[src/rtl/uart_cmd_pkg.sv]
`default_nettype none
// +--------------------------------------------------------------------------+
// | uart_cmd_pkg : state encoding and ASCII constants for uart_cmd_decoder   |
// | Revision     : 1.0                                                       |
// +--------------------------------------------------------------------------+
package uart_cmd_pkg;

  typedef enum logic [2:0] {
    S_IDLE  = 3'd0,
    S_ADDR  = 3'd1,
    S_LEN   = 3'd2,
    S_EOL   = 3'd3,
    S_FLUSH = 3'd4,
    S_REQ   = 3'd5
  } state_t;

  localparam logic [7:0] c_CHR_CR   = 8'h0D;
  localparam logic [7:0] c_CHR_LF   = 8'h0A;
  localparam logic [7:0] c_CHR_SP   = 8'h20;
  localparam logic [7:0] c_CHR_W_UP = 8'h57;
  localparam logic [7:0] c_CHR_W_LO = 8'h77;
  localparam logic [7:0] c_CHR_R_UP = 8'h52;
  localparam logic [7:0] c_CHR_R_LO = 8'h72;
  localparam logic [7:0] c_CHR_K    = 8'h4B;
  localparam logic [7:0] c_CHR_QM   = 8'h3F;
  localparam logic [7:0] c_CHR_T    = 8'h54;

endpackage
`default_nettype wire

[src/rtl/uart_cmd_decoder_if.sv]
`default_nettype none
// +--------------------------------------------------------------------------+
// | uart_cmd_decoder_if : RX byte stream, card_driver requests, status out   |
// | Revision            : 1.0                                                |
// +--------------------------------------------------------------------------+
interface uart_cmd_decoder_if;
  logic        RX_STB;
  logic [7:0]  RX_DAT;
  logic        WR_STB;
  logic [31:0] WR_ADDR;
  logic [31:0] WR_LENGTH;
  logic        WR_ACK;
  logic        RD_STB;
  logic [31:0] RD_ADDR;
  logic [31:0] RD_LENGTH;
  logic        RD_ACK;
  logic        ST_STB;
  logic [7:0]  ST_DAT;
  logic        ST_BUSY;

  modport master (
    input  RX_STB, RX_DAT, WR_ACK, RD_ACK, ST_BUSY,
    output WR_STB, WR_ADDR, WR_LENGTH, RD_STB, RD_ADDR, RD_LENGTH, ST_STB, ST_DAT
  );

  modport slave (
    output RX_STB, RX_DAT, WR_ACK, RD_ACK, ST_BUSY,
    input  WR_STB, WR_ADDR, WR_LENGTH, RD_STB, RD_ADDR, RD_LENGTH, ST_STB, ST_DAT
  );
endinterface
`default_nettype wire

[src/rtl/hex_nibble_decode.sv]
`default_nettype none
// +--------------------------------------------------------------------------+
// | hex_nibble_decode : ASCII hex character to {valid, nibble}               |
// | Revision          : 1.0                                                  |
// +--------------------------------------------------------------------------+
module hex_nibble_decode (
  input  logic [7:0] i_char,
  output logic       o_valid,
  output logic [3:0] o_nibble
);

  always_comb begin
    o_valid  = 1'b0;
    o_nibble = 4'd0;
    if (i_char >= 8'h30 && i_char <= 8'h39) begin
      o_valid  = 1'b1;
      o_nibble = i_char[3:0];
    end else if ((i_char >= 8'h41 && i_char <= 8'h46) ||
                 (i_char >= 8'h61 && i_char <= 8'h66)) begin
      // 'A'/'a' have low nibble 1, so +9 yields 10
      o_valid  = 1'b1;
      o_nibble = i_char[3:0] + 4'd9;
    end
  end

endmodule
`default_nettype wire

[src/rtl/uart_cmd_decoder.sv]
`default_nettype none
// +--------------------------------------------------------------------------+
// | uart_cmd_decoder : parses "Caaaaaaaallllllll\r" frames into card_driver  |
// |                    read/write requests and returns a status character    |
// | Revision         : 1.0                                                   |
// +--------------------------------------------------------------------------+
module uart_cmd_decoder #(
  parameter int CLK_MHZ    = 50,
  parameter int TIMEOUT_US = 1000,
  parameter int TO_W       = 17
) (
  input  logic                CLOCK50,
  input  logic                RESET,
  uart_cmd_decoder_if.master  bus
);
  import uart_cmd_pkg::*;

  localparam logic [TO_W-1:0] c_TO_TERM = TO_W'(CLK_MHZ * TIMEOUT_US - 1);

  state_t          r_state, w_state_nx;
  logic            r_is_wr, w_is_wr_nx;
  logic [31:0]     r_addr, w_addr_nx;
  logic [31:0]     r_len, w_len_nx;
  logic [2:0]      r_cnt, w_cnt_nx;
  logic [TO_W-1:0] r_to, w_to_nx;
  logic            r_pend, w_pend_nx;
  logic [7:0]      r_pend_dat, w_pend_dat_nx;

  logic            w_hex_vld;
  logic [3:0]      w_hex_nib;
  logic            w_rx;
  logic            w_is_cmd;
  logic            w_is_ws;
  logic            w_ack;
  logic            w_req;
  logic            w_to_active;

  hex_nibble_decode u_hex (
    .i_char   (bus.RX_DAT),
    .o_valid  (w_hex_vld),
    .o_nibble (w_hex_nib)
  );

  // A pending status byte blocks the next frame from starting
  assign w_rx     = bus.RX_STB && !r_pend;
  assign w_is_cmd = (bus.RX_DAT == c_CHR_W_UP) || (bus.RX_DAT == c_CHR_W_LO) ||
                    (bus.RX_DAT == c_CHR_R_UP) || (bus.RX_DAT == c_CHR_R_LO);
  assign w_is_ws  = (bus.RX_DAT == c_CHR_CR) || (bus.RX_DAT == c_CHR_LF) ||
                    (bus.RX_DAT == c_CHR_SP);
  assign w_ack    = r_is_wr ? bus.WR_ACK : bus.RD_ACK;
  assign w_req    = (r_state == S_REQ);
  assign w_to_active = (r_state == S_ADDR) || (r_state == S_LEN) ||
                       (r_state == S_EOL)  || (r_state == S_FLUSH);

  always_ff @(posedge CLOCK50 or posedge RESET) begin
    if (RESET) begin
      r_state    <= S_IDLE;
      r_is_wr    <= 1'b0;
      r_addr     <= '0;
      r_len      <= '0;
      r_cnt      <= '0;
      r_to       <= '0;
      r_pend     <= 1'b0;
      r_pend_dat <= '0;
    end else begin
      r_state    <= w_state_nx;
      r_is_wr    <= w_is_wr_nx;
      r_addr     <= w_addr_nx;
      r_len      <= w_len_nx;
      r_cnt      <= w_cnt_nx;
      r_to       <= w_to_nx;
      r_pend     <= w_pend_nx;
      r_pend_dat <= w_pend_dat_nx;
    end
  end

  always_comb begin
    w_state_nx    = r_state;
    w_is_wr_nx    = r_is_wr;
    w_addr_nx     = r_addr;
    w_len_nx      = r_len;
    w_cnt_nx      = r_cnt;
    w_to_nx       = '0;
    w_pend_nx     = r_pend && bus.ST_BUSY;
    w_pend_dat_nx = r_pend_dat;

    unique case (r_state)
      S_IDLE: begin
        if (w_rx) begin
          if (w_is_cmd) begin
            w_is_wr_nx = (bus.RX_DAT == c_CHR_W_UP) || (bus.RX_DAT == c_CHR_W_LO);
            w_addr_nx  = '0;
            w_cnt_nx   = '0;
            w_state_nx = S_ADDR;
          end else if (!w_is_ws) begin
            w_state_nx = S_FLUSH;
          end
        end
      end
      S_ADDR, S_LEN: begin
        if (w_rx) begin
          if (!w_hex_vld) begin
            w_state_nx = S_FLUSH;
          end else begin
            w_cnt_nx = r_cnt + 3'd1;
            if (r_state == S_ADDR) w_addr_nx = {r_addr[27:0], w_hex_nib};
            else                   w_len_nx  = {r_len[27:0], w_hex_nib};
            if (r_cnt == 3'd7) begin
              w_cnt_nx   = '0;
              w_state_nx = (r_state == S_ADDR) ? S_LEN : S_EOL;
              if (r_state == S_ADDR) w_len_nx = '0;
            end
          end
        end
      end
      S_EOL: begin
        if (w_rx) begin
          if (bus.RX_DAT != c_CHR_CR) begin
            w_state_nx = S_FLUSH;
          end else if (r_len != 32'd0) begin
            w_state_nx = S_REQ;
          end else begin
            w_pend_nx     = 1'b1;
            w_pend_dat_nx = c_CHR_QM;
            w_state_nx    = S_IDLE;
          end
        end
      end
      S_FLUSH: begin
        if (w_rx && bus.RX_DAT == c_CHR_CR) begin
          w_pend_nx     = 1'b1;
          w_pend_dat_nx = c_CHR_QM;
          w_state_nx    = S_IDLE;
        end
      end
      S_REQ: begin
        if (w_ack) begin
          w_pend_nx     = 1'b1;
          w_pend_dat_nx = c_CHR_K;
          w_state_nx    = S_IDLE;
        end
      end
      default: w_state_nx = S_IDLE;
    endcase

    // A byte arriving on the terminal count keeps the frame alive
    if (w_to_active && !bus.RX_STB) begin
      if (r_to == c_TO_TERM) begin
        w_pend_nx     = 1'b1;
        w_pend_dat_nx = c_CHR_T;
        w_state_nx    = S_IDLE;
      end else begin
        w_to_nx = r_to + TO_W'(1);
      end
    end
  end

  assign bus.WR_STB    = w_req && r_is_wr;
  assign bus.RD_STB    = w_req && !r_is_wr;
  assign bus.WR_ADDR   = bus.WR_STB ? r_addr : 32'd0;
  assign bus.WR_LENGTH = bus.WR_STB ? r_len  : 32'd0;
  assign bus.RD_ADDR   = bus.RD_STB ? r_addr : 32'd0;
  assign bus.RD_LENGTH = bus.RD_STB ? r_len  : 32'd0;
  assign bus.ST_STB    = r_pend && !bus.ST_BUSY;
  assign bus.ST_DAT    = bus.ST_STB ? r_pend_dat : 8'd0;

endmodule
`default_nettype wire

[src/flat_wrapper.sv]
// flat-port wrapper written by rule: the top's interface ports become plain ports
module uart_cmd_decoder_flat import uart_cmd_pkg::*;
#(
  parameter int CLK_MHZ    = 50,
  parameter int TIMEOUT_US = 1000,
  parameter int TO_W       = 17
)
  (CLOCK50, RESET, bus_RX_STB, bus_RX_DAT, bus_WR_ACK, bus_RD_ACK, bus_ST_BUSY, bus_WR_STB, bus_WR_ADDR, bus_WR_LENGTH, bus_RD_STB, bus_RD_ADDR, bus_RD_LENGTH, bus_ST_STB, bus_ST_DAT);
  uart_cmd_decoder_if bus_i ();
  input  logic CLOCK50;
  input  logic RESET;
  input wire logic [$bits(bus_i.RX_STB)-1:0] bus_RX_STB;
  input wire logic [$bits(bus_i.RX_DAT)-1:0] bus_RX_DAT;
  input wire logic [$bits(bus_i.WR_ACK)-1:0] bus_WR_ACK;
  input wire logic [$bits(bus_i.RD_ACK)-1:0] bus_RD_ACK;
  input wire logic [$bits(bus_i.ST_BUSY)-1:0] bus_ST_BUSY;
  output wire logic [$bits(bus_i.WR_STB)-1:0] bus_WR_STB;
  output wire logic [$bits(bus_i.WR_ADDR)-1:0] bus_WR_ADDR;
  output wire logic [$bits(bus_i.WR_LENGTH)-1:0] bus_WR_LENGTH;
  output wire logic [$bits(bus_i.RD_STB)-1:0] bus_RD_STB;
  output wire logic [$bits(bus_i.RD_ADDR)-1:0] bus_RD_ADDR;
  output wire logic [$bits(bus_i.RD_LENGTH)-1:0] bus_RD_LENGTH;
  output wire logic [$bits(bus_i.ST_STB)-1:0] bus_ST_STB;
  output wire logic [$bits(bus_i.ST_DAT)-1:0] bus_ST_DAT;
  assign bus_i.RX_STB = bus_RX_STB;
  assign bus_i.RX_DAT = bus_RX_DAT;
  assign bus_i.WR_ACK = bus_WR_ACK;
  assign bus_i.RD_ACK = bus_RD_ACK;
  assign bus_i.ST_BUSY = bus_ST_BUSY;
  assign bus_WR_STB = bus_i.WR_STB;
  assign bus_WR_ADDR = bus_i.WR_ADDR;
  assign bus_WR_LENGTH = bus_i.WR_LENGTH;
  assign bus_RD_STB = bus_i.RD_STB;
  assign bus_RD_ADDR = bus_i.RD_ADDR;
  assign bus_RD_LENGTH = bus_i.RD_LENGTH;
  assign bus_ST_STB = bus_i.ST_STB;
  assign bus_ST_DAT = bus_i.ST_DAT;
  uart_cmd_decoder #(.CLK_MHZ(CLK_MHZ), .TIMEOUT_US(TIMEOUT_US), .TO_W(TO_W)) u_core (.CLOCK50(CLOCK50), .RESET(RESET), .bus(bus_i));
endmodule
[config.mk]
export PLATFORM = ihp-sg13g2
export DESIGN_NAME = uart_cmd_decoder_flat
export DESIGN_NICKNAME = d
export VERILOG_FILES = /design/src/rtl/uart_cmd_pkg.sv /design/src/rtl/uart_cmd_decoder_if.sv /design/src/rtl/hex_nibble_decode.sv /design/src/rtl/uart_cmd_decoder.sv /design/src/flat_wrapper.sv
export SDC_FILE = /design/constraint.sdc
export NUM_CORES = 1
export LEC_CHECK = 0
export BUFFER_PORTS_ARGS = -buffer_cell sg13g2_buf_2
export CAP_MARGIN = 20
export CORE_MARGIN = 20
export CORE_UTILIZATION = 54
export DETAILED_ROUTE_END_ITERATION = 8
export GPL_ROUTABILITY_DRIVEN = 0
export PLACE_DENSITY = 0.78
export SETUP_SLACK_MARGIN = 0.15
export SYNTH_ARGS = -nofsm -noshare
export SYNTH_HDL_FRONTEND = slang
export SYNTH_SLANG_ARGS = --single-unit
[constraint.sdc]
create_clock -name CLOCK50 -period 2.46 [get_ports CLOCK50]
set_input_delay 0 -clock CLOCK50 [delete_from_list [all_inputs] [get_ports CLOCK50]]
set_output_delay 0 -clock CLOCK50 [all_outputs]
set_load 0.05 [all_outputs]
; ---- Word level (Yosys, flattened, before mapping)
; Index checks and enable logic that the tools add are counted.
[op_classes]
n_addsub = 3
n_lt_le_gt_ge = 6
eq_ne = 20
muxes = 58
reduce_logical = 31
[ops]
columns = operator, count
row1 = $mux W32, 12
row2 = $mux W8, 8
row3 = $pmux W32 S2, 1
row4 = $mux W3, 18
row5 = $mux W17, 2
row6 = $eq A8 B7 Y1 const B, 4
row7 = $reduce_bool A32 Y1, 1
row8 = $pmux W8 S3, 1
row9 = $add A17 B1 Y17 const B, 1
row10 = $eq A17 B16 Y1 const B, 1
row11 = $eq A8 B4 Y1 const B, 2
row12 = $ge A8 B7 Y1 const B, 2
row13 = $le A8 B7 Y1 const B, 2
row14 = $pmux W3 S5, 1
row15 = $mux W1, 11
row16 = $logic_and A1 B1 Y1, 10
row17 = $ne A2 B1 Y1 const B, 5
row18 = $eq A3 B3 Y1 const B, 3
row19 = $logic_or A1 B1 Y1, 9
row20 = $eq A8 B6 Y1 const B, 1
row21 = $ge A8 B6 Y1 const B, 1
row22 = $le A8 B6 Y1 const B, 1
row23 = $mux W4, 2
row24 = $ne A8 B4 Y1 const B, 1
row25 = 13 further kinds, 18
[word_totals]
regBits = 97
inputBits = 14

; ---- Logic depth before layout (Yosys ltp)
; Gate-level depths: netlist of the first run.
[depth]
word_depth = 10
mapped_depth = 9

; ---- Hierarchy
; From an unflattened synthesis of the first run, not the netlist that was laid out.
[unflattened]
hier_cells = 694
area_unflattened_um2 = 10080.7
[modules_own_cells]
columns = module, n_inst, cells_per_inst, area_per_inst_um2
row1 = uart_cmd_decoder, 1, 661, 9766.8
row2 = hex_nibble_decode, 1, 33, 313.9

; ---- Worst setup path after synthesis of the first run
; Ideal clock, no wire load.
[synth_path]
path_type = register -> register
start = reg u_core.r_to[0]
end = reg u_core.r_to[16]
setup_ns = 0.122
arrival_time_ns = 1.204
path_slack_ns = 1.134
stages_incl_launch_ff = 9
synth_period_minus_slack_ns = 1.326
path_cell_list = dfrbpq_1 -> and4_1 -> buf_8 -> nand4_1 -> buf_4 -> nor4_2 -> nand3_1 -> or3_1 -> a21oi_2
[synth_via]
elab_chain_cells = 3
[synth_lines]
columns = item, line
row1 = from (decl), uart_cmd_decoder.sv:25  ; logic [TO_W-1:0] r_to, w_to_nx;
row2 = from (signal assigned), uart_cmd_decoder.sv:71  ; r_to <= w_to_nx;
row3 = $add A17 B1 Y17 or $eq A17 B16 Y1 (tied branches), "uart_cmd_decoder.sv:153, uart_cmd_decoder.sv:148"
row4 = $mux W17 *, uart_cmd_decoder.sv:148  ; if (r_to == c_TO_TERM) begin
row5 = $mux W17 *, uart_cmd_decoder.sv:147  ; if (w_to_active && !bus.RX_STB) begin
row6 = named net u_core.w_to_nx[16], uart_cmd_decoder.sv:25
; Mark *: on every way through the listed nets, which the timed path passes. The rest lies on a longest branch.
; A chain may end at the register's enable or synchronous reset.

; ---- Worst setup path in the final report of the first run
[layout_path]
start = reg u_core.r_state[2]
end = out bus_WR_LENGTH[0]
[layout_via]
elab_chain_cells = 3
[layout_lines]
columns = item, line
row1 = from (decl), uart_cmd_decoder.sv:20  ; state_t r_state, w_state_nx;
row2 = from (signal assigned), uart_cmd_decoder.sv:66  ; r_state <= w_state_nx;
row3 = $eq A3 B3 Y1, uart_cmd_decoder.sv:51  ; assign w_req = (r_state == S_REQ);
row4 = $logic_and A1 B1 Y1, uart_cmd_decoder.sv:158  ; assign bus.WR_STB = w_req && r_is_wr;
row5 = $mux W32, uart_cmd_decoder.sv:161  ; assign bus.WR_LENGTH = bus.WR_STB ? r_len : 32'd0;
row6 = to (decl), flat_wrapper.sv:19  ; output wire logic [$bits(bus_i.WR_LENGTH)-1:0] bus_WR_LENGTH;
; Every way passes these cells.

==> results of run 1 <==
## routing by layer
layer	global-route usage [%]	up-vias	routed length (um)
Metal4	0	6	640
Metal5	0	-	45
Metal2	23.8	2421	11100
Metal3	15.3	132	10100
Metal1	-	2626	-
## power by group
group          internal [mW]  switching (mW)
Sequential              2.17          0.0181
Combinational         0.0651           0.116
Clock                  0.509           0.388
Total                   2.74           0.521
## logic make-up after synthesis
kind of cell           count (synthesis)
buffers and inverters                123
flip-flops                            97
AND/OR/NAND/NOR                      315
XOR/XNOR                              16
AO/OA/AOI/OAI                        108
multiplexers                           1
## repair_timing
item	in CTS	in global routing
setup buffers	0	0
hold endpoints to repair	6	0
hold buffers	3	0
setup endpoints to repair	0	0
## final cells by class
type / count / area, um^2
flip-flops and latches: 97 / 4750
clock buffers: 17 / 392
repair buffers: 215 / 1870
clock inverters: 15 / 81.6
fillers: 881 / 5620
inverters: 75 / 408
multi-input cells: 440 / 4150
## synthesized netlist by cell type (3+ instances only)
master           number  area (um^2)
sg13g2_and3_1         3         38.1
sg13g2_buf_2          8         72.6
sg13g2_nand4_1        8         87.1
sg13g2_and4_1         3         43.5
sg13g2_nand2_1       51          370
sg13g2_nor2b_1        5         45.4
sg13g2_nor2_1        34          247
sg13g2_xor2_1         8          116
sg13g2_nand3b_1       4         50.8
sg13g2_nand3_1       14          127
sg13g2_nor3_1        38          345
sg13g2_or2_1          4         36.3
sg13g2_and2_1       118         1070
sg13g2_nor4_1        14          152
sg13g2_o21ai_1       55          499
sg13g2_buf_4         10          145
sg13g2_dfrbpq_1      97         4750
sg13g2_buf_1         28          203
sg13g2_nand2b_1      11         99.8
sg13g2_a22oi_1       33          358
sg13g2_inv_1         75          408
sg13g2_a21oi_1       13          118
sg13g2_a21o_1         4         50.8
sg13g2_xnor2_1        8          116
## flip-flops by register name, indices dropped and copies added, names as in the netlist
| name | flops |
|---|---|
| u_core.r_addr | 32 |
| u_core.r_cnt | 3 |
| u_core.r_is_wr | 1 |
| u_core.r_len | 32 |
| u_core.r_pend | 1 |
| u_core.r_pend_dat | 8 |
| u_core.r_state | 3 |
| u_core.r_to | 17 |
## through the flow
| stage | std cells | hold slack [ps] | util (%) | setup slack [ps] | instance area (um^2) |
|---|---|---|---|---|---|
| after detailed placement | 824 | 213 | 64.4 | 797 | 11100 |
| after global routing | 859 | 7.75 | 67.4 | 569 | 11600 |
| after CTS | 859 | 6.41 | 67.4 | 669 | 11600 |
| final | 859 | 13.6 | 67.4 | 677 | 11600 |
| after floorplan | 660 | 131 | - | 581 | 9780 |
| after global placement | 824 | 219 | 64.4 | 899 | 11100 |
## path summary, 6_finish.rpt
path                                      start                    to  slack [ps]  depth (start not counted)
max                           u_core.r_state[2]      bus_WR_LENGTH[0]         680                          7
min                                       RESET      u_core.r_addr[6]          10                          2
max reg2reg                   u_core.r_state[0]      u_core.r_len[17]         780                          8
min reg2reg                u_core.r_pend_dat[1]  u_core.r_pend_dat[1]         300                          2
max in group asynchronous                 RESET     u_core.r_addr[26]        1680                          5
min in group CLOCK50              bus_RX_DAT[3]      u_core.r_addr[3]          60                          5
==> impl_summary.txt, run 1 <==
----------------------------------------------------
[Clocking]
  Clock tree root buffer cell ... sg13g2_buf_4
  Max clock buf depth ... 2
  CTS-repair resized insts ... 0
  H-Tree Depth ... 4
  Clock edge transition at the registers on the reported setup and hold paths ... around 40 ps
  Number of sinks driven by the clock tree ... 97
  Cts bufs inserted ... 17
  Clock insertion delay at the later pin of the skew report ... 330 ps
  CTS tree ... built

[Synth]
  Synthesized area per cell ... 14.8 um^2
  Post-synthesis compound-gate area fraction ... 10.9%
  Proportion of synthesized area in mux cells ... less than 1%
  Synthesized netlist cell count ... 660
  Parity-gate share of the synthesized area counting xor and xnor cells ... under 10%
  Warnings, synthesis ... 1
  Number of nets produced by synthesis ... 674
  Predominant post-synthesis flop cell ... sg13g2_dfrbpq_1
  Number of storage elements in the synthesis netlist ... 97
  Post-synth design cell area ... 9780 um^2
  Combinational family with the most area after synthesis ... simple AND/OR/NAND/NOR gates
  Sequential fraction of the synthesis area ... slightly below 50%
  Simple logic cell fraction of the synthesized area ... between 20 and 30%
  Distinct cell type count after synthesis ... 34

[Timing]
  Worst Skew ... around 5.8 ps
  Hold violation total from the final report ... 0
  Crit share post-route ... between 70% and 80%
  Normalized max-slew margin ... 81.7%
  Tmin final ... 1780 ps
  RSZ-0062 raised after global routing ... false
  Final number of setup-violating endpoints ... 0
  Max-fanout violation count ... 1
  Max frequency ... about 560 MHz
  Slew at the pin closest to its max-slew limit ... around 460 ps
  Final setup TNS ... 0 ps
  Final max-slew violation count ... 0

[Floorplan]
  Cell Rows ... 34
  Area enclosed by the die boundary ... about 30000 um^2
  Die span in x ... 175 um
  Count of inserted tapcells ... 0
  Boundary pin count ... about 150
  Die height ... 175 um
  Placeable core area ... approximately 17000 um^2
  Initial standard-cell utilization of the core ... between 50% and 60%

[Power and ir drop]
  P_leak ... approximately 420 nW
  Largest vdd supply drop ... around 0.0061 V
  Total power divided by cell area ... 280 nW/um^2
  Design Power ... about 3.3 mW

[Detailed routing]
  Initial DRT Pass Iterations ... 4
  Initial drt markers ... 245
  Mean routed wirelength per cell ... 25.4 um
  Via density ... 6.04
  DRC violations left ... 0
  Post-route ant nets ... 0
  Routed vias ... approximately 5200
  Aggregate routed wire length ... approximately 22 mm

[Place]
  I/O Buffers ... 152
  HPWL after detailed placement ... ~18 mm

[Global route]
  Grt total ovfl ... 0
  Total global-route track usage ... under 10%
  Initial antenna violation count ... 0
  Vias in the first global route ... about 5200
  Global-route wire length before repair ... 34.4 mm
  Maximum number of pins on one net before global-route repair ... 17

[Critical path]
  Critical path cell sequence ... nor2b_1 > and3_1 > buf_1 > buf_2 > buf_1 > and2_1 > buf_2
  Critical Path RT ... around 2500 ps
  Max incr delay on CP ... roughly 270 ps
  Worst path bufs/invs ... 4
  Worst endpoint data arrival time ... ~1800 ps
  Critical-path maximum fanout ... 8
  Startpoint type of the worst setup path ... flip-flop
  Delay-heaviest family, CP ... buffers and inverters
  Worst Path Class, Setup ... reg2out
  Critical path endpoint category ... output pin
  Slowest stage cell on the critical path ... sg13g2_and3_1

[Final layout]
  Layout area overhead ... 19.1%
  Highest-count cells in the layout ignoring fill and taps ... sg13g2_buf_2, sg13g2_and2_1, sg13g2_dfrbpq_1
  Final layout net count ... 860
  Diodes inserted ... 0
  Fraction of final layout cells sized beyond drive strength 1 ... 20.6%
  Most common cell after layout, fill and taps aside ... sg13g2_buf_2

[Run status]
  Result of the run ... finished, violations left
  Violated checks ... fanout limit

[Hold path]
  Kind of path behind the tightest hold check ... in2async

[Run]
  Max-Cap Viols ... 0

----------------------------------------------------
No activity file was read; power rests on OpenSTA's default activity.
==> run 2, diff against run 1 <==
--- a/config.mk
+++ b/config.mk
@@ -8,10 +8,10 @@
 export BUFFER_PORTS_ARGS = -buffer_cell sg13g2_buf_2
 export CAP_MARGIN = 20
 export CORE_MARGIN = 20
-export CORE_UTILIZATION = 54
+export CORE_UTILIZATION = 49
 export DETAILED_ROUTE_END_ITERATION = 8
 export GPL_ROUTABILITY_DRIVEN = 0
-export PLACE_DENSITY = 0.78
+export PLACE_DENSITY = 0.74
 export SETUP_SLACK_MARGIN = 0.15
 export SYNTH_ARGS = -nofsm -noshare
 export SYNTH_HDL_FRONTEND = slang
==> constraint.sdc (replaced) <==
create_clock -name CLOCK50 -period 1.5 [get_ports CLOCK50]
set_input_delay 0 -clock CLOCK50 [delete_from_list [all_inputs] [get_ports CLOCK50]]
set_output_delay 0 -clock CLOCK50 [all_outputs]
set_load 0.05 [all_outputs]
==> run 2 against run 1 <==
  * The run still ends with fanout limit unresolved
  * Final area grew 14%
  * Routed wire length increased by 9.9%
  * Clock power grew to 2.7 times the previous value
  * Core utilization is 1.7 points higher
  * Non-clock buffer count is 34 higher
  * Critical path depth unchanged
  * Highest routed layer unchanged
==> impl_summary.txt, run 2 (same netlist as run 1, synthesis figures left out) <==
----------------------------------------------------
[Clocking]
  Cts bufs inserted ... 17
  Max clock buf depth ... 2
  Clock tree root buffer cell ... sg13g2_buf_8
  H-Tree Depth ... 4
  CTS tree ... built
  Clock insertion delay at the later pin of the skew report ... 300 ps
  Clock edge transition at the registers on the reported setup and hold paths ... approximately 30 ps
  Number of sinks driven by the clock tree ... 97

[Global route]
  Maximum number of pins on one net before global-route repair ... 17
  Vias in the first global route ... 5241
  Total global-route track usage ... under 10%
  Grt total ovfl ... 0
  Global-route wire length before repair ... between 30 and 40 mm
  Initial antenna violation count ... 0

[Detailed routing]
  Initial drt markers ... between 300 and 400
  Via density ... 6.09
  Mean routed wirelength per cell ... about 27 um
  Aggregate routed wire length ... roughly 24 mm
  Post-route ant nets ... 0
  Detailed-routing wirelength on Metal2 ... between 10 and 15 mm
  Initial DRT Pass Iterations ... 5
  Routed vias ... about 5400
  Length of routed Metal4 wiring ... 746 um
  DRC violations left ... 0
  Sum of Metal3 wire segment lengths after detailed routing ... 10.5 mm

[Hold path]
  Hold Path Stages ... 4
  Kind of path behind the tightest hold check ... in2reg

[Power and ir drop]
  Total power divided by cell area ... slightly below 500 nW/um^2
  Design Power ... 6.41 mW
  Largest vdd supply drop ... around 0.0074 V
  P_leak ... a little under 500 nW

[Floorplan]
  Placeable core area ... between 15000 and 20000 um^2
  Area enclosed by the die boundary ... around 33000 um^2
  Cell Rows ... 36
  Die height ... about 180 um
  Initial standard-cell utilization of the core ... between 50% and 60%
  Die span in x ... between 150 and 200 um
  Boundary pin count ... 153
  Count of inserted tapcells ... 0

[Timing]
  Slew at the pin closest to its max-slew limit ... approximately 350 ps
  Final number of setup-violating endpoints ... 0
  Final max-slew violation count ... 0
  Crit share post-route ... about nine tenths
  Worst Skew ... between 3 and 4 ps
  Final setup TNS ... 0 ps
  Max frequency ... 754 MHz
  Hold violation total from the final report ... 0
  Max-fanout violation count ... 1
  Normalized max-slew margin ... around 86%
  RSZ-0062 raised after global routing ... true
  Tmin final ... between 1000 and 1500 ps

[Final layout]
  Largest registers ranked by flip-flop count ... u_core.r_addr x32, u_core.r_len x32, u_core.r_to x17
  Final layout net count ... just under 900
  Diodes inserted ... 0
  Most common cell after layout, fill and taps aside ... sg13g2_and2_1
  Layout area overhead ... 35.4%
  Highest-count cells in the layout ignoring fill and taps ... sg13g2_and2_1, sg13g2_buf_2, sg13g2_dfrbpq_1
  Fraction of final layout cells sized beyond drive strength 1 ... 26.7%

[Critical path]
  Worst Path Class, Setup ... reg2out
  Most common cell type on the critical path ... sg13g2_buf_2
  Worst endpoint data arrival time ... about 1300 ps
  Critical path cell sequence ... buf_2 > nand2_2 > nor2_2 > buf_8 > buf_2 > and2_1 > buf_2
  Startpoint type of the worst setup path ... flip-flop
  Critical Path RT ... 1500 ps
  Critical path endpoint category ... output pin
  Worst reg-to-reg path cell count ... 7
  Critical-path maximum fanout ... 8
  Slowest stage cell on the critical path ... sg13g2_dfrbpq_2
  Max incr delay on CP ... approximately 230 ps

[Run]
  Max-Cap Viols ... 0

[Place]
  HPWL after detailed placement ... roughly 18 mm
  I/O Buffers ... 152

[Run status]
  Result of the run ... finished, violations left
  Violated checks ... fanout limit

----------------------------------------------------
==> run 2: changes by cell type in the layout (fill, tap and decap cells not counted), moves of 4 or more <==
cell / before / now
sg13g2_dfrbpq_2: 0 / 7
sg13g2_buf_4: 1 / 58
sg13g2_and2_1: 118 / 114
sg13g2_buf_8: 16 / 35
sg13g2_buf_16: 0 / 16
sg13g2_dfrbpq_1: 97 / 90
sg13g2_nor3_1: 38 / 33
sg13g2_buf_2: 153 / 93
sg13g2_nor3_2: 0 / 5
sg13g2_and2_2: 1 / 5
==> run 2: worst max-delay path: cells and delay by family (launching register included) <==
kind,cells,cell delay (ps)
buffers and inverters,4,480
DFF,1,230
and+or+nand+nor,3,320
==> run 2: worst paths after layout <==
kind	from	end	slack, ps
min in group asynchronous	RESET	u_core.r_addr[7]	360
min reg2reg	u_core.r_pend_dat[7]	u_core.r_pend_dat[7]	280
max reg2reg	u_core.r_len[10]	u_core.r_pend_dat[3]	190
max in group asynchronous	RESET	u_core.r_to[16]	570
max	u_core.r_state[0]	bus_RD_LENGTH[5]	170
min	bus_RX_DAT[0]	u_core.r_is_wr	70
==> run 2: area by class of cell <==
| type | count | area, um^2 |
|---|---|---|
| timing repair buffer | 249 | 2980 |
| multi-input combinational | 440 | 4250 |
| fill | 874 | 5900 |
| clock inverter | 15 | 81.6 |
| inverter | 75 | 410 |
| sequential | 97 | 4760 |
| clock buffer | 17 | 749 |
==> run 2: stage by stage <==
step,util (%),instances,setup slack (ps),cell area [um^2],hold slack (ps)
floorplan,-,660,174,9780,131
global placement,59.0,841,181,11300,211
detailed placement,59.0,841,140,11300,209
CTS,64.5,879,152,12300,24.7
global route,69.2,893,88.8,13200,73.5
finish,69.2,893,175,13200,73.3
==> run 2: repair_timing <==
| item | 4_1_cts | 5_1_grt |
|---|---|---|
| endpoints found under the setup margin | 131 | 170 |
| hold endpoints to repair | 5 | 1 |
| hold buffers | 2 | 1 |
| resized for setup | 36 | 135 |
| pin swaps | 6 | 10 |
| setup buffers | 4 | 13 |
==> run 2: power breakdown <==
part	total [mW]	switching [mW]	internal (mW)
clock network	2.44	0.810	1.63
logic	0.376	0.218	0.157
registers	3.60	0.0328	3.57
==> run 2: per-layer routing <==
metal,GRT usage (%),vias up,share of wire [%]
Metal3,14.8,147,44
Metal5,0,-,0.17
Metal4,0,4,3.1
Metal1,-,2702,-
Metal2,24.1,2581,53
==> run 3, diff against run 2 <==
--- a/config.mk
+++ b/config.mk
@@ -11,6 +11,7 @@
 export CORE_UTILIZATION = 49
 export DETAILED_ROUTE_END_ITERATION = 8
 export GPL_ROUTABILITY_DRIVEN = 0
+export MAX_ROUTING_LAYER = Metal4
 export PLACE_DENSITY = 0.74
 export SETUP_SLACK_MARGIN = 0.15
 export SYNTH_ARGS = -nofsm -noshare
==> run 3 against run 2 <==
  * The flow still finishes with violations (fanout limit)
  * Final area increased by 0.21%
  * Hold slack got worse by 3.2 ps
  * Worst setup slack got worse by 6.4 ps
  * Count of clock-buffer cells in the layout unchanged
  * Routed wire length increased by 0.33%
  * Sequential share of layout area decreased by 0.074 points
  * Power decreased by 0.16%
  * Non-clock buffer count increased by 3
  * Register-to-register slack about the same
  * Critical path depth unchanged
  * Core utilization increased by 0.14 points
  * Largest power group unchanged
  * Highest routed layer is now Metal4
==> impl_summary.txt, run 3 (same netlist as run 1, synthesis figures left out) <==
----------------------------------------------------
[Critical path]
  Worst Path Class, Setup ... reg2out
  Critical path cell sequence ... buf_2 > nand2_2 > nor2_2 > buf_8 > buf_4 > and2_1 > buf_4
  Critical Path RT ... approximately 1500 ps
  Delay-heaviest family, CP ... buffers and inverters
  Max incr delay on CP ... between 200 and 250 ps
  Most common cell type on the critical path ... sg13g2_buf_4
  Critical-path maximum fanout ... 8
  Startpoint type of the worst setup path ... flip-flop
  Critical path endpoint category ... output pin
  Worst endpoint data arrival time ... 1330 ps
  Worst path bufs/invs ... 4
  Slowest stage cell on the critical path ... sg13g2_dfrbpq_2

[Clocking]
  Clock edge transition at the registers on the reported setup and hold paths ... 30 ps
  Clock tree root buffer cell ... sg13g2_buf_8
  H-Tree Depth ... 4
  CTS tree ... built
  Clock insertion delay at the later pin of the skew report ... about 300 ps
  Max clock buf depth ... 2
  Cts bufs inserted ... 17
  Number of sinks driven by the clock tree ... 97

[Detailed routing]
  Post-route ant nets ... 0
  Aggregate routed wire length ... approximately 24 mm
  Initial DRT Pass Iterations ... 5
  DRC violations left ... 0
  Mean routed wirelength per cell ... ~27 um
  Via density ... around 6
  Routed vias ... ~5400
  Initial drt markers ... around 340

[Hold path]
  Kind of path behind the tightest hold check ... in2reg

[Final layout]
  Number of filler cells placed in the layout ... between 800 and 900
  Fraction of final layout cells sized beyond drive strength 1 ... between 20% and 30%
  Layout area overhead ... 35.7%
  Most common cell after layout, fill and taps aside ... sg13g2_and2_1
  Final layout net count ... between 800 and 900
  Largest registers ranked by flip-flop count ... u_core.r_addr x32, u_core.r_len x32, u_core.r_to x17
  Highest-count cells in the layout ignoring fill and taps ... sg13g2_and2_1, sg13g2_buf_2, sg13g2_dfrbpq_1
  Diodes inserted ... 0

[Timing]
  Max-fanout violation count ... 1
  Max frequency ... between 700 and 800 MHz
  Normalized max-slew margin ... 85.2%
  Tmin final ... 1330 ps
  Slew at the pin closest to its max-slew limit ... between 300 and 400 ps
  Worst Skew ... around 17 ps
  Hold violation total from the final report ... 0
  RSZ-0062 raised after global routing ... true
  Crit share post-route ... around nine tenths
  Final number of setup-violating endpoints ... 0
  Final setup TNS ... 0 ps
  Final max-slew violation count ... 0

[Global route]
  Global-route wire length before repair ... about 36 mm
  Maximum number of pins on one net before global-route repair ... 17
  Vias in the first global route ... approximately 5300
  Grt total ovfl ... 0
  Total global-route track usage ... 13.2%
  Initial antenna violation count ... 0

[Floorplan]
  Placeable core area ... between 15000 and 20000 um^2
  Initial standard-cell utilization of the core ... roughly half
  Area enclosed by the die boundary ... 32900 um^2
  Boundary pin count ... between 150 and 200
  Count of inserted tapcells ... 0
  Die height ... 181 um
  Die span in x ... about 180 um
  Cell Rows ... 36

[Place]
  I/O Buffers ... around 150
  HPWL after detailed placement ... 18.4 mm

[Power and ir drop]
  P_leak ... ~490 nW
  Total power divided by cell area ... 483 nW/um^2
  Design Power ... about 6.4 mW
  Largest vdd supply drop ... approximately 0.0073 V

[Run status]
  Violated checks ... fanout limit
  Result of the run ... finished, violations left

[Run]
  Max-Cap Viols ... 0

----------------------------------------------------
run 3: cell count changes in the layout (fill, tap and decap cells not counted), sizes merged:
cell	delta
buf	+4
dlygate4sd3	-1
run 3: final timing paths:
path	from	endpoint	slack (ps)	cells past startpoint
max	u_core.r_state[0]	bus_RD_ADDR[30]	170	7
min	bus_RX_STB	u_core.r_state[2]	70	3
max reg2reg	u_core.r_state[0]	u_core.r_len[29]	190	8
min reg2reg	u_core.r_pend_dat[7]	u_core.r_pend_dat[7]	280	1
max in group asynchronous	RESET	u_core.r_to[16]	560	5
min in group asynchronous	RESET	u_core.r_addr[7]	350	3
run 3: tightest hold or removal path: cells and delay by family:
kind	cells	cell delay [ps]
buffers and inverters	1	70
and+or+nand+nor	1	110
AOI/OAI and AO/OA	1	130
run 3: final cells by class:
cell class,count,area (um^2),share of cell area (%)
flip-flops and latches,97,4760,35.9
inverters,75,410,3.09
clock buffers,17,749,5.65
multi-input cells,440,4250,32.1
clock inverters,15,81.6,0.616
repair buffers,252,3010,22.7
run 3: report_power, final:
part           total, mW  internal, mW  switching [mW]
logic              0.374         0.155           0.219
registers           3.60          3.57          0.0332
clock network       2.43          1.63           0.800
total               6.40          5.35            1.05
run 3: stage by stage:
stage	hold WS (ps)	instances	utilization, %	instance area (um^2)	setup WS [ps]
detailed placement	209	841	59.0	11300	140
global placement	211	841	59.0	11300	181
finish	70.1	896	69.3	13300	168
CTS	24.7	879	64.5	12300	152
floorplan	131	660	-	9780	174
global route	68.2	896	69.3	13300	66.2
run 3: timing repair:
item,4_1_cts,5_1_grt
hold buffers,2,0
pin swaps,6,14
setup endpoints to repair,131,156
endpoints found under the hold margin,5,0
gates resized for setup,36,133
setup buffers,4,17
run 3: routing by layer:
layer / wire length, um / global-route usage (%) / part of all wire (%) / vias up
Metal1: - / - / - / 2705
Metal2: 12700 / 24.2 / 53 / 2528
Metal3: 10500 / 14.8 / 44 / 157
Metal4: 856 / 0 / 3.6 / 0
Metal5: 0 / - / 0 / -
